## src/rtl/uart_transmitter.sv

```systemverilog
// uart_transmitter: 8N1 UART transmitter with a valid/ready byte input.
//
// Frame: one start bit (0), eight data bits LSB first, optional even parity
// bit, one stop bit (1). Each bit lasts SYMBOL_EDGE_TIME = CLOCK_FREQ / BAUD_RATE
// clk cycles.
//
// Optional feature: define UART_TX_PARITY_EN to insert an even-parity bit
// between the last data bit and the stop bit (11-bit frame). Without it the
// frame is 10 bits and no parity logic exists.
//
// Handshake: a byte is accepted on a rising clk edge where
// data_in_valid && data_in_ready. data_in_ready is high only in IDLE with reset
// released. data_in is captured on that edge. While a frame is in flight,
// data_in and data_in_valid are ignored. The producer may hold data_in_valid
// high across frames; the next byte is then taken in the single IDLE cycle
// that follows each stop bit.
//
// The FSM state is held in the signal 'state' so checkers can bind to it.

`timescale 1ns/1ps

module uart_transmitter #(
    parameter int CLOCK_FREQ = 50_000_000,
    parameter int BAUD_RATE  = 115200
) (
    input  logic       clk,
    input  logic       reset,
    input  logic [7:0] data_in,
    input  logic       data_in_valid,
    output logic       data_in_ready,
    output logic       serial_out
);

    // Cycles per bit, and the width of the in-bit cycle counter.
    localparam int SYMBOL_EDGE_TIME = CLOCK_FREQ / BAUD_RATE;
    localparam int CNT_W = (SYMBOL_EDGE_TIME > 1) ? $clog2(SYMBOL_EDGE_TIME) : 1;
    localparam logic [CNT_W-1:0] CNT_LAST = CNT_W'(SYMBOL_EDGE_TIME - 1);

`ifdef UART_TX_PARITY_EN
    typedef enum logic [2:0] {
        IDLE   = 3'd0,
        START  = 3'd1,
        DATA   = 3'd2,
        PARITY = 3'd3,
        STOP   = 3'd4
    } tx_state_t;
`else
    typedef enum logic [1:0] {
        IDLE  = 2'd0,
        START = 2'd1,
        DATA  = 2'd2,
        STOP  = 2'd3
    } tx_state_t;
`endif

    tx_state_t        state;
    logic [CNT_W-1:0] bit_count;
    logic [2:0]       bit_index;
    logic [2:0]       next_index;
    logic [7:0]       shift_reg;
    logic             bit_end;
    logic             handshake;

    // Ready is a pure function of the state flop and the reset pin, so it
    // drops the moment reset is asserted.
    assign data_in_ready = (state == IDLE) && reset;
    assign handshake     = data_in_valid && data_in_ready;

    // The last cycle of the current bit; the counter clears here and nowhere
    // else, so it never wraps inside a bit.
    assign bit_end    = (bit_count == CNT_LAST);
    assign next_index = bit_index + 3'd1;

    // Transmit FSM: state, counters, latched byte and the registered line.
    always_ff @(posedge clk or negedge reset) begin
        if (!reset) begin
            state      <= IDLE;
            serial_out <= 1'b1;
            bit_count  <= '0;
            bit_index  <= '0;
            shift_reg  <= '0;
        end else begin
            case (state)
                IDLE: begin
                    bit_count  <= '0;
                    bit_index  <= '0;
                    serial_out <= 1'b1;
                    if (handshake) begin
                        shift_reg  <= data_in;
                        serial_out <= 1'b0;
                        state      <= START;
                    end
                end

                START: begin
                    if (bit_end) begin
                        bit_count  <= '0;
                        bit_index  <= '0;
                        serial_out <= shift_reg[0];
                        state      <= DATA;
                    end else begin
                        bit_count <= bit_count + 1'b1;
                    end
                end

                DATA: begin
                    if (bit_end) begin
                        bit_count <= '0;
                        if (bit_index == 3'd7) begin
                            bit_index <= '0;
`ifdef UART_TX_PARITY_EN
                            serial_out <= ^shift_reg;
                            state      <= PARITY;
`else
                            serial_out <= 1'b1;
                            state      <= STOP;
`endif
                        end else begin
                            bit_index  <= next_index;
                            serial_out <= shift_reg[next_index];
                        end
                    end else begin
                        bit_count <= bit_count + 1'b1;
                    end
                end

`ifdef UART_TX_PARITY_EN
                PARITY: begin
                    if (bit_end) begin
                        bit_count  <= '0;
                        serial_out <= 1'b1;
                        state      <= STOP;
                    end else begin
                        bit_count <= bit_count + 1'b1;
                    end
                end
`endif

                STOP: begin
                    if (bit_end) begin
                        bit_count  <= '0;
                        serial_out <= 1'b1;
                        state      <= IDLE;
                    end else begin
                        bit_count <= bit_count + 1'b1;
                    end
                end

                default: begin
                    bit_count  <= '0;
                    bit_index  <= '0;
                    serial_out <= 1'b1;
                    state      <= IDLE;
                end
            endcase
        end
    end

endmodule

```

## config.mk

```make
export PLATFORM = ihp-sg13g2
export DESIGN_NAME = uart_transmitter
export DESIGN_NICKNAME = d
export VERILOG_FILES = /design/src/rtl/uart_transmitter.sv
export SDC_FILE = /design/constraint.sdc
export NUM_CORES = 1
export LEC_CHECK = 0
export ABC_AREA = 1
export BUFFER_PORTS_ARGS = -buffer_cell sg13g2_buf_2
export CORE_ASPECT_RATIO = 0.9
export CORE_MARGIN = 20
export CORE_UTILIZATION = 40
export CTS_BUF_LIST = sg13g2_buf_2 sg13g2_buf_4 sg13g2_buf_8
export CTS_CLUSTER_SIZE = 4
export DETAILED_ROUTE_END_ITERATION = 7
export SLEW_MARGIN = 30
export SYNTH_ARGS = -nofsm -noshare
export SYNTH_HDL_FRONTEND = slang
export SYNTH_SLANG_ARGS = --single-unit
```

## constraint.sdc

```tcl
create_clock -name clk -period 0.8 [get_ports clk]
set_input_delay 0.08 -clock clk [delete_from_list [all_inputs] [get_ports clk]]
set_output_delay 0.08 -clock clk [all_outputs]
set_load 0.005 [all_outputs]
```

## ihp-sg13g2_excerpts/config.mk

```make
# From ihp-sg13g2/config.mk (excerpt)
# A value set with ?= is a default, which the design's own settings replace.
export DONT_USE_CELLS += \
sg13g2_lgcp_1 \
sg13g2_sighold \
sg13g2_slgcp_1 \
sg13g2_dfrbp_2
export IO_PLACER_V ?= Metal2
export IO_PLACER_H ?= Metal3
export MIN_ROUTING_LAYER    ?= Metal2
export MAX_ROUTING_LAYER    ?= Metal5
```

## ihp-sg13g2_excerpts/tech.lef

```lef
# From ihp-sg13g2/lef/sg13g2_tech.lef (excerpt)
LAYER Metal1
  TYPE ROUTING ;
  DIRECTION HORIZONTAL ;
  PITCH 0.42 ;
  WIDTH 0.16 ;
END Metal1
LAYER Metal2
  TYPE ROUTING ;
  DIRECTION VERTICAL ;
  PITCH 0.48 ;
  WIDTH 0.20 ;
END Metal2
LAYER Metal3
  TYPE ROUTING ;
  DIRECTION HORIZONTAL ;
  PITCH 0.42 ;
  WIDTH 0.20 ;
END Metal3
LAYER Metal4
  TYPE ROUTING ;
  DIRECTION VERTICAL ;
  PITCH 0.48 ;
  WIDTH 0.20 ;
END Metal4
LAYER Metal5
  TYPE ROUTING ;
  DIRECTION HORIZONTAL ;
  PITCH 0.42 ;
  WIDTH 0.20 ;
END Metal5
# From ihp-sg13g2/lef/sg13g2_stdcell.lef (excerpt)
SITE CoreSite
  CLASS CORE ;
  SIZE 0.48 BY 3.78 ;
END CoreSite
```

## ihp-sg13g2_excerpts/setRC.tcl

```tcl
# From ihp-sg13g2/setRC.tcl (excerpt)
# kohm/um and pF/um, for estimates until the routed wires are extracted.
set_layer_rc -layer Metal2 -resistance 2.53519E-03 -capacitance 1.69121E-04
set_layer_rc -layer Metal3 -resistance 1.54329E-03 -capacitance 1.82832E-04
set_layer_rc -layer Metal4 -resistance 6.31424E-04 -capacitance 1.66454E-04
set_layer_rc -layer Metal5 -resistance 6.84051E-04 -capacitance 8.57431E-05
set_wire_rc -signal -resistance 2.07259E-03 -capacitance 1.73072E-04
set_wire_rc -clock -resistance 2.48603E-03 -capacitance 1.44812E-04
```

## ihp-sg13g2_excerpts/cells.lib

```liberty
/* An excerpt, not the whole library; the values are those that the flow read. It holds, for a
   selection of cell families, the type with the most instances after synthesis of the first run.
   Some cells of the worst setup path after layout of the first run are included. Delay tables are
   given for some arcs of that path. Other cells, attributes and tables are omitted. */
/* ihp-sg13g2/lib/sg13g2_stdcell_typ_1p20V_25C.lib */
library (sg13g2_stdcell_typ_1p20V_25C) {
  delay_model : table_lookup;
  capacitive_load_unit (1,pf);
  leakage_power_unit : "1pW";
  time_unit : "1ns";
  voltage_unit : "1V";
  nom_temperature : 25;
  nom_voltage : 1.2;
  operating_conditions (sg13g2_stdcell_typ_1p20V_25C) {
    process : 1;
    temperature : 25;
    voltage : 1.2;
  }
  lu_table_template (TIMING_DELAY_7x7ds1) {
    variable_1 : input_net_transition;
    variable_2 : total_output_net_capacitance;
  }
  cell (sg13g2_dfrbpq_1) {
    area : 48.9888;
    cell_leakage_power : 510.516;
    pin (Q) {
      direction : "output";
      function : "IQ";
    }
    pin (CLK) {
      direction : "input";
      capacitance : 0.00276968;
    }
    pin (D) {
      direction : "input";
      capacitance : 0.00141962;
    }
    pin (RESET_B) {
      direction : "input";
      capacitance : 0.00508666;
    }
    ff (IQ,IQN) {
      clear : "RESET_B'";
      clocked_on : "CLK";
      next_state : "D";
    }
  }
  cell (sg13g2_nand2_1) {
    area : 7.2576;
    cell_leakage_power : 81.2456;
    pin (Y) {
      direction : "output";
      function : "!(A*B)";
    }
    pin (A) {
      direction : "input";
      capacitance : 0.00288593;
    }
    pin (B) {
      direction : "input";
      capacitance : 0.00297812;
    }
  }
  cell (sg13g2_nand2_2) {
    area : 10.8864;
    pin (Y) {
      direction : "output";
      function : "!(A*B)";
      timing () {
        related_pin : "A";
        timing_sense : negative_unate;
        timing_type : combinational;
        cell_fall (TIMING_DELAY_7x7ds1) {
          index_1 ("0.0186, 0.0966, 0.174, 0.3294, 0.6408, 1.263, 2.5074");
          index_2 ("0.001, 0.0468, 0.078, 0.1296, 0.216, 0.36, 0.6");
          values ( \
            "0.027759, 0.128487, 0.194985, 0.3049, 0.488909, 0.795165, 1.30555", \
            "0.0486642, 0.169885, 0.237191, 0.347275, 0.531201, 0.837848, 1.34838", \
            "0.0604594, 0.205843, 0.277278, 0.388975, 0.572965, 0.879277, 1.39052", \
            "0.0763355, 0.262417, 0.345925, 0.467489, 0.655471, 0.962134, 1.4726", \
            "0.099341, 0.346731, 0.452737, 0.598365, 0.809961, 1.12933, 1.64114", \
            "0.131764, 0.467953, 0.607116, 0.796369, 1.05556, 1.42464, 1.97195", \
            "0.178595, 0.631576, 0.82412, 1.07624, 1.41814, 1.88283, 2.53313" \
          );
        }
      }
    }
    pin (A) {
      direction : "input";
      capacitance : 0.00559162;
    }
    pin (B) {
      direction : "input";
      capacitance : 0.00571313;
    }
  }
  cell (sg13g2_nor2_1) {
    area : 7.2576;
    cell_leakage_power : 82.9235;
    pin (Y) {
      direction : "output";
      function : "!(A+B)";
    }
    pin (A) {
      direction : "input";
      capacitance : 0.00304068;
    }
    pin (B) {
      direction : "input";
      capacitance : 0.00291906;
    }
  }
  cell (sg13g2_nor2_2) {
    area : 10.8864;
    pin (Y) {
      direction : "output";
      function : "!(A+B)";
      timing () {
        related_pin : "B";
        timing_sense : negative_unate;
        timing_type : combinational;
        cell_rise (TIMING_DELAY_7x7ds1) {
          index_1 ("0.0186, 0.0966, 0.174, 0.3294, 0.6408, 1.263, 2.5074");
          index_2 ("0.001, 0.0234, 0.039, 0.0648, 0.108, 0.18, 0.3");
          values ( \
            "0.0310609, 0.0993172, 0.144975, 0.219761, 0.344584, 0.552478, 0.899323", \
            "0.0515849, 0.133242, 0.179925, 0.255235, 0.380412, 0.588677, 0.935714", \
            "0.062146, 0.161613, 0.212425, 0.289809, 0.415365, 0.623506, 0.970105", \
            "0.0767924, 0.204997, 0.266687, 0.354271, 0.486423, 0.696637, 1.04305", \
            "0.0960221, 0.26652, 0.346924, 0.456857, 0.612191, 0.839146, 1.19266", \
            "0.121341, 0.34647, 0.454533, 0.599503, 0.797765, 1.07213, 1.46405", \
            "0.153764, 0.45101, 0.594452, 0.790402, 1.05603, 1.41106, 1.90204" \
          );
        }
      }
    }
    pin (A) {
      direction : "input";
      capacitance : 0.00580332;
    }
    pin (B) {
      direction : "input";
      capacitance : 0.00560432;
    }
  }
}
```

======== Cells and area after synthesis of the first run, for the excerpt's cell types ========
instances and area
  library cell      count  total area (um2)
  nor2_1            25     181.4
  dfrbpq_1          23     1126.7
  nand2_1           23     166.9
  nand2_2           5      54.4
  nor2_2            1      10.9
  other types (13)  62     566.1
  all cells         139    2106.5

======== Worst setup path after layout of the first run, arc by arc ========
Extracted parasitics: loads include the wires, and delays are computed at the effective capacitance, not at the whole load.
start of the path
  kind .................................... register to register
  launch clock arrival .................... 0.1860 ns
arc by arc
  library cell  pins      edge in and out  input wire delay (ns)  input slew (ns)  output load (pF)  arc delay (ns)  output arrival (ns)
  dfrbpq_2      CLK -> Q  rise -> rise     0.0000                 0.0407           0.0160            0.2014          0.3875
  nand2_2       B -> Y    rise -> fall     0.0002                 0.0454           0.0091            0.0600          0.4478
  nor2_2        B -> Y    fall -> rise     0.0001                 0.0417           0.0095            0.0645          0.5124
  nand2_2       A -> Y    rise -> fall     0.0000                 0.0584           0.0224            0.0901          0.6025
  buf_2         A -> X    fall -> fall     0.0003                 0.0811           0.0072            0.0986          0.7013
  nor3_2        A -> Y    fall -> rise     0.0000                 0.0262           0.0132            0.1268          0.8282
  buf_2         A -> X    rise -> rise     0.0001                 0.1187           0.0093            0.1134          0.9417
  nor3_2        C -> Y    rise -> fall     0.0001                 0.0342           0.0042            0.0303          0.9721
end of the path
  arrival ................................. 0.9722 ns
  data required time ...................... 0.8740 ns
  slack ................................... -0.0982 ns

==> flow_summary.yaml, run 1 <==
global_route:
  grt_first_pass_wirelength_um: 6440
  grt.total_usage_pct: 4.54
  gr-total-overflow: 0
  metal4_usage_pct: 0
  grt_max_degree: 9
  antenna_found_initial: 0
  groute.layer.metal2.usage_pct: 12.1
  grt_pass1_vias: 1115
  grt_most_used_layer: "Metal2"
  use_metal3_pct: 6.75
finish:
  drive_above_1_share_pct: 36.0
  largest_register_ff_count: 9
  fin_area_um2: 2820
  utilization_pct: 57.5
  fin_nets: 214
  syn2layout_area_growth_pct: 33.9
  antenna_cells: 0
  fillerInstances: 269
setup_path:
  path_class: "flop to flop"
  reg2reg_slack_ns: -0.1
  worst-path-max-fanout: 4
  setup.worst_path.end_class: "flop"
  arrival_ns: 0.97
  critPathRequiredTime_ns: 0.87
  cp-start-kind: "flop"
drt:
  vias_per_cell: 5.14
  firstDrtPassIters: 4
  drtAntennaViolNets: 0
  drc_errors: 0
  drt_iter0_drc: 69
  drt-total-wl_um: 3950
  routedWlPerCell_um: 19.5
  vias: 1043
run_status:
  status: "finished with violations"
  violations: "negative setup slack"
clock_network:
  clock-root-buffer: "buf_4"
  cts.sinks: 23
  ctsHtreeMaxLevel: 2
  numCtsBuffers: 5
  clk_latency_ns: 0.19
  path_clk_slew_ns: 0.05
  clockBufferDepth: 2
  cts_tree: "built"
synthesis:
  synth_cells: 139
  synth_xor_area_share_pct: 0
  post_synth_and_or_nand_nor_area_fraction_pct: 30.2
  syn_area_per_cell_um2: 15.2
  yosysTopAreaCell: "dfrbpq_1"
  yosysWarningCount: 1
  synth_compound_area_share_pct: 6.46
  ys_seq_elements: 23
  synthMuxAreaShare_pct: 3.45
  synth_area_leaders: "dfrbpq_1 53%, nor2_1 8.6%, nand2_1 7.9%, inv_1 4.7%, nor3_1 4.3%"
  syn_nets: 150
  synth.most_common_cell: "nor2_1"
  netlist.area_leader.share_pct: 53.5
  synth_comb_area_leader: "simple AND/OR/NAND/NOR gates"
  yosysSeqAreaShare_pct: 53.5
  synth_area_um2: 2110
  yosysUniqueCellTypes: 18
  synth_top_flop_cell: "dfrbpq_1"
  synth_common_cells: "25 x nor2_1, 23 x dfrbpq_1, 23 x nand2_1"
timing:
  fin_skew_ns: 0.00573
  clock.fmax_mhz: 1110
  period_share_pct: 112
  fin_ws_ns: -0.0982
  hold_ws_ns: 0.0524
  setup_viol: 18
  period_minus_slack_ns: 0.898
  hold_viol: 0
  fin_setup_tns_ns: -0.956
  rsz0062_at_grt: "yes"
  relSlewSlack_pct: 90.8
  drv_fanout: 0
  maxSlewViolCount: 0
  worst_slew_pin_slew_ns: 0.230
die:
  die_area_um2: 12700
  initial_core_util_pct: 43.0
  die_h_um: 109
  fp.dieW_um: 116
  ios: 13
  core_area_um2: 4900
  nWellTaps: 0
  num_rows: 17
power_and_ir_drop:
  leakagePower_nw: 148
  irDropWorstVdd_v: 0.0122
  p_total_mw: 4.21
  power.density_nw_per_um2: 1490
placed_design:
  place_area_um2: 2460
  hpwl_um: 2740
  place_congestion: 0.490
  io_buffers: 12
worst_hold_path:
  worstHoldPathType: "input port to flop"
flow_run:
  drv_cap: 0
-- per-layer routing --
layer | wire length (um) | vias up
Metal2 | 2170 | 428
Metal3 | 1580 | 29
Metal4 | 202 | 0
Metal5 | 0 | -
Metal1 | - | 586
-- layout by cell type, fill, tap and decap left out --
cell type	count
buf_1	36
buf_2	19
nor2_1	17
inv_1	16
nand2_1	16
dfrbpq_1	15
nand2_2	12
nor2_2	9
dfrbpq_2	8
nor3_2	7
o21ai_1	7
a21oi_1	6
buf_4	6
nor2b_1	4
nor3_1	4
mux2_1	4
inv_4	3
nand3_1	3
buf_8	3
inv_2	2
nand2b_1	2
a21oi_2	2
nor4_2	1
nor2b_2	1
-- path summary, 6_finish.rpt --
| check | start | endpoint | cells after the start |
|---|---|---|---|
| setup / recovery | bit_count[1] | bit_count[6] | 7 |
| max in group asynchronous | reset | bit_index[2] | 3 |
| hold / removal | data_in[0] | shift_reg[0] | 3 |
| hold reg to reg | shift_reg[6] | shift_reg[6] | 2 |
| setup reg to reg | bit_count[1] | bit_count[6] | 7 |
| min in group asynchronous | reset | state[0] | 1 |
-- per-stage QoR --
step	instances	worst slack, ns
after floorplan	139	-0.0364
after global placement	183	-0.0568
after detailed placement	183	-0.124
after CTS	206	-0.0955
after global routing	203	-0.201
final	203	-0.0982
-- cell type report --
cell class | instances | area [um2] | area share [%]
Timing Repair Buffer | 58 | 510 | 18.1
Sequential cell | 23 | 1140 | 40.5
Clock buffer | 6 | 81.6 | 2.89
Clock inverter | 1 | 5.44 | 0.193
Multi-Input combinational cell | 95 | 954 | 33.8
Inverter | 20 | 129 | 4.57
-- power by group --
part	switching, mW	internal (mW)	total (mW)
clock network	0.239	0.258	0.496
logic	0.690	0.633	1.32
registers	0.191	2.20	2.39
-- cell families (layout without fill, tap and decap cells) --
group / count (synthesis) / in the layout
multiplexers: 4 / 4
AND/OR/NAND/NOR: 76 / 76
buffers and inverters: 21 / 85
AO/OA/AOI/OAI: 15 / 15
flip-flops: 23 / 23
-- critical path, stage by stage (launching register included) --
cell and delay (ns):
dfrbpq_2 0.20, nand2_2 0.06, nor2_2 0.06, nand2_2 0.09, buf_2 0.10, nor3_2 0.13
buf_2 0.11, nor3_2 0.03
-- timing repair --
| action | in CTS | in global routing |
|---|---|---|
| endpoints found under the hold margin | 0 | 0 |
| gates resized for setup | 20 | 20 |
| setup buffers | 18 | 3 |
| pin swaps | 12 | 10 |
| hold buffers | 0 | 0 |
| setup endpoints to repair | 15 | 23 |
Power figures use the tool's default switching activity.
==> run 2, diff against run 1 <==
Settings changed: PLACE_DENSITY_LB_ADDON set to 0.1.
==> flow_summary.yaml, run 2 (synthesized netlist as in run 1, its figures left out) <==
drt:
  vias_per_cell: 5.21
  routedWlPerCell_um: 18.3
  drc_errors: 0
  drt-total-wl_um: 3830
  drtAntennaViolNets: 0
  vias: 1088
  drt_iter0_drc: 43
  firstDrtPassIters: 4
clock_network:
  cts_tree: "built"
  clockBufferDepth: 2
  clk_latency_ns: 0.19
  cts.sinks: 23
  clock-root-buffer: "buf_4"
  numCtsBuffers: 5
  path_clk_slew_ns: 0.05
  hold_buffers: 0
  ctsHtreeMaxLevel: 2
finish:
  layout_common_cells: "46 x buf_1, 18 x inv_1, 18 x nand2_1"
  fillerInstances: 286
  final_common_cell: "buf_1"
  fin_nets: 220
  multi_input_area_um2: 931
  syn2layout_area_growth_pct: 34.2
  antenna_cells: 0
  largest_register_ff_count: 9
  drive_above_1_share_pct: 30.6
  regArea_um2: 1140
timing:
  period_share_pct: 109
  hold_viol: 0
  relSlewSlack_pct: 89.7
  fin_ws_ns: -0.0744
  period_minus_slack_ns: 0.874
  rsz0062_at_grt: "yes"
  clock.fmax_mhz: 1140
  hold_ws_ns: 0.0495
  maxSlewViolCount: 0
  drv_fanout: 0
  fin_skew_ns: 0.00541
  worst_slew_pin_slew_ns: 0.258
  setup_viol: 19
die:
  die_h_um: 109
  ios: 13
  core_area_um2: 4900
  die_area_um2: 12700
  initial_core_util_pct: 43.0
  num_rows: 17
  fp.dieW_um: 116
  nWellTaps: 0
flow_run:
  drv_cap: 0
power_and_ir_drop:
  intPower_mw: 3.13
  leakagePower_nw: 143
  power_frac_seq_pct: 55.9
  power.clock.fraction_pct: 12.3
  combPwrFrac_pct: 31.8
  p_switching_mw: 1.12
  power.density_nw_per_um2: 1500
  switching_share_pct: 26.3
  irDropWorstVdd_v: 0.00986
global_route:
  grt_first_pass_wirelength_um: 6240
  grt.total_usage_pct: 4.36
  gr-total-overflow: 0
  grt_max_degree: 9
  antenna_found_initial: 0
  grt_pass1_vias: 1095
setup_path:
  rr_worst_depth: 7
  critPathRequiredTime_ns: 0.86
  startpoint: "bit_count[1]"
  cpPeakStageDelay_ns: 0.20
  crit_chain: "nor2_2, nor2b_2, nand2_2, nand2_2, o21ai_1, buf_1, o21ai_1"
  arrival_ns: 0.93
  cp-start-kind: "flop"
  reg2reg_slack_ns: -0.07
  critPathSlowestCell: "dfrbpq_2"
  path_class: "flop to flop"
  r2r_start: "bit_count[1]"
  r2r-end: "state[1]"
  worst-path-max-fanout: 4
  setup.worst_path.end_class: "flop"
run_status:
  status: "finished with violations"
  violations: "negative setup slack"
placed_design:
  place_ws_ns: -0.0824
  place_congestion: 0.472
  io_buffers: 12
  hpwl_um: 2920
worst_hold_path:
  hp-start: "data_in[1]"
  hold-path-cell-count: 3
  min_to: "shift_reg[1]"
  worstHoldPathType: "input port to flop"
## run 2: metrics by stage
| step | setup TNS [ns] | util, % | cell area [um2] | power [mW] | cells |
|---|---|---|---|---|---|
| 2_1_floorplan | -0.214 | - | 2120 | 3.02 | 139 |
| 3_3_place_gp | -0.387 | 51.2 | 2510 | 3.43 | 189 |
| 3_5_place_dp | -0.565 | 51.2 | 2510 | 3.47 | 189 |
| 4_1_cts | -0.801 | 55.7 | 2730 | 4.11 | 204 |
| 5_1_grt | -2.08 | 57.6 | 2830 | 4.50 | 209 |
| 6_report | -0.806 | 57.6 | 2830 | 4.24 | 209 |
## run 2: what timing repair did
action | 4_1_cts | 5_1_grt
pin swaps | 4 | 4
endpoints found under the setup margin | 18 | 24
setup buffers | 8 | 6
resized for setup | 19 | 12
## run 2: cell type report
| type | count | area share (%) |
|---|---|---|
| repair buffers | 64 | 19.3 |
| inverters | 20 | 4.30 |
| clock buffers | 6 | 2.89 |
| clock inverters | 1 | 0.193 |
| flip-flops and latches | 23 | 40.4 |
| multi-input cells | 95 | 32.9 |
## run 2: power groups by stage
stage | combinational [mW] | clock [mW] | sequential (mW)
6_report | 1.35 | 0.524 | 2.37
5_1_grt | 1.51 | 0.577 | 2.41
4_1_cts | 1.22 | 0.529 | 2.36
3_5_place_dp | 1.10 | 0 | 2.37
3_3_place_gp | 1.08 | 0 | 2.36
2_1_floorplan | 0.688 | 0 | 2.33
## run 2: routing by layer
| metal | track usage, % | wire [um] |
|---|---|---|
| Metal5 | 0 | 0 |
| Metal3 | 7.86 | 1860 |
| Metal2 | 9.80 | 1890 |
| Metal4 | 0 | 85 |
## run 2: worst max-delay path by stage
stage                        end  slack (ns)  cells past startpoint
floorplan           bit_index[0]       -0.04                      6
global placement        state[1]       -0.06                      7
detailed placement      state[1]       -0.08                      7
CTS                     state[1]       -0.08                      8
global route            state[1]       -0.19                      8
finish                  state[1]       -0.07                      7
## run 2: worst max-delay path: cells and delay by family (launching register included)
kind                   cells  cell delay [ns]
AO/OA/AOI/OAI              2             0.18
buffers and inverters      1             0.08
flip-flops                 1             0.20
AND/OR/NAND/NOR            4             0.28
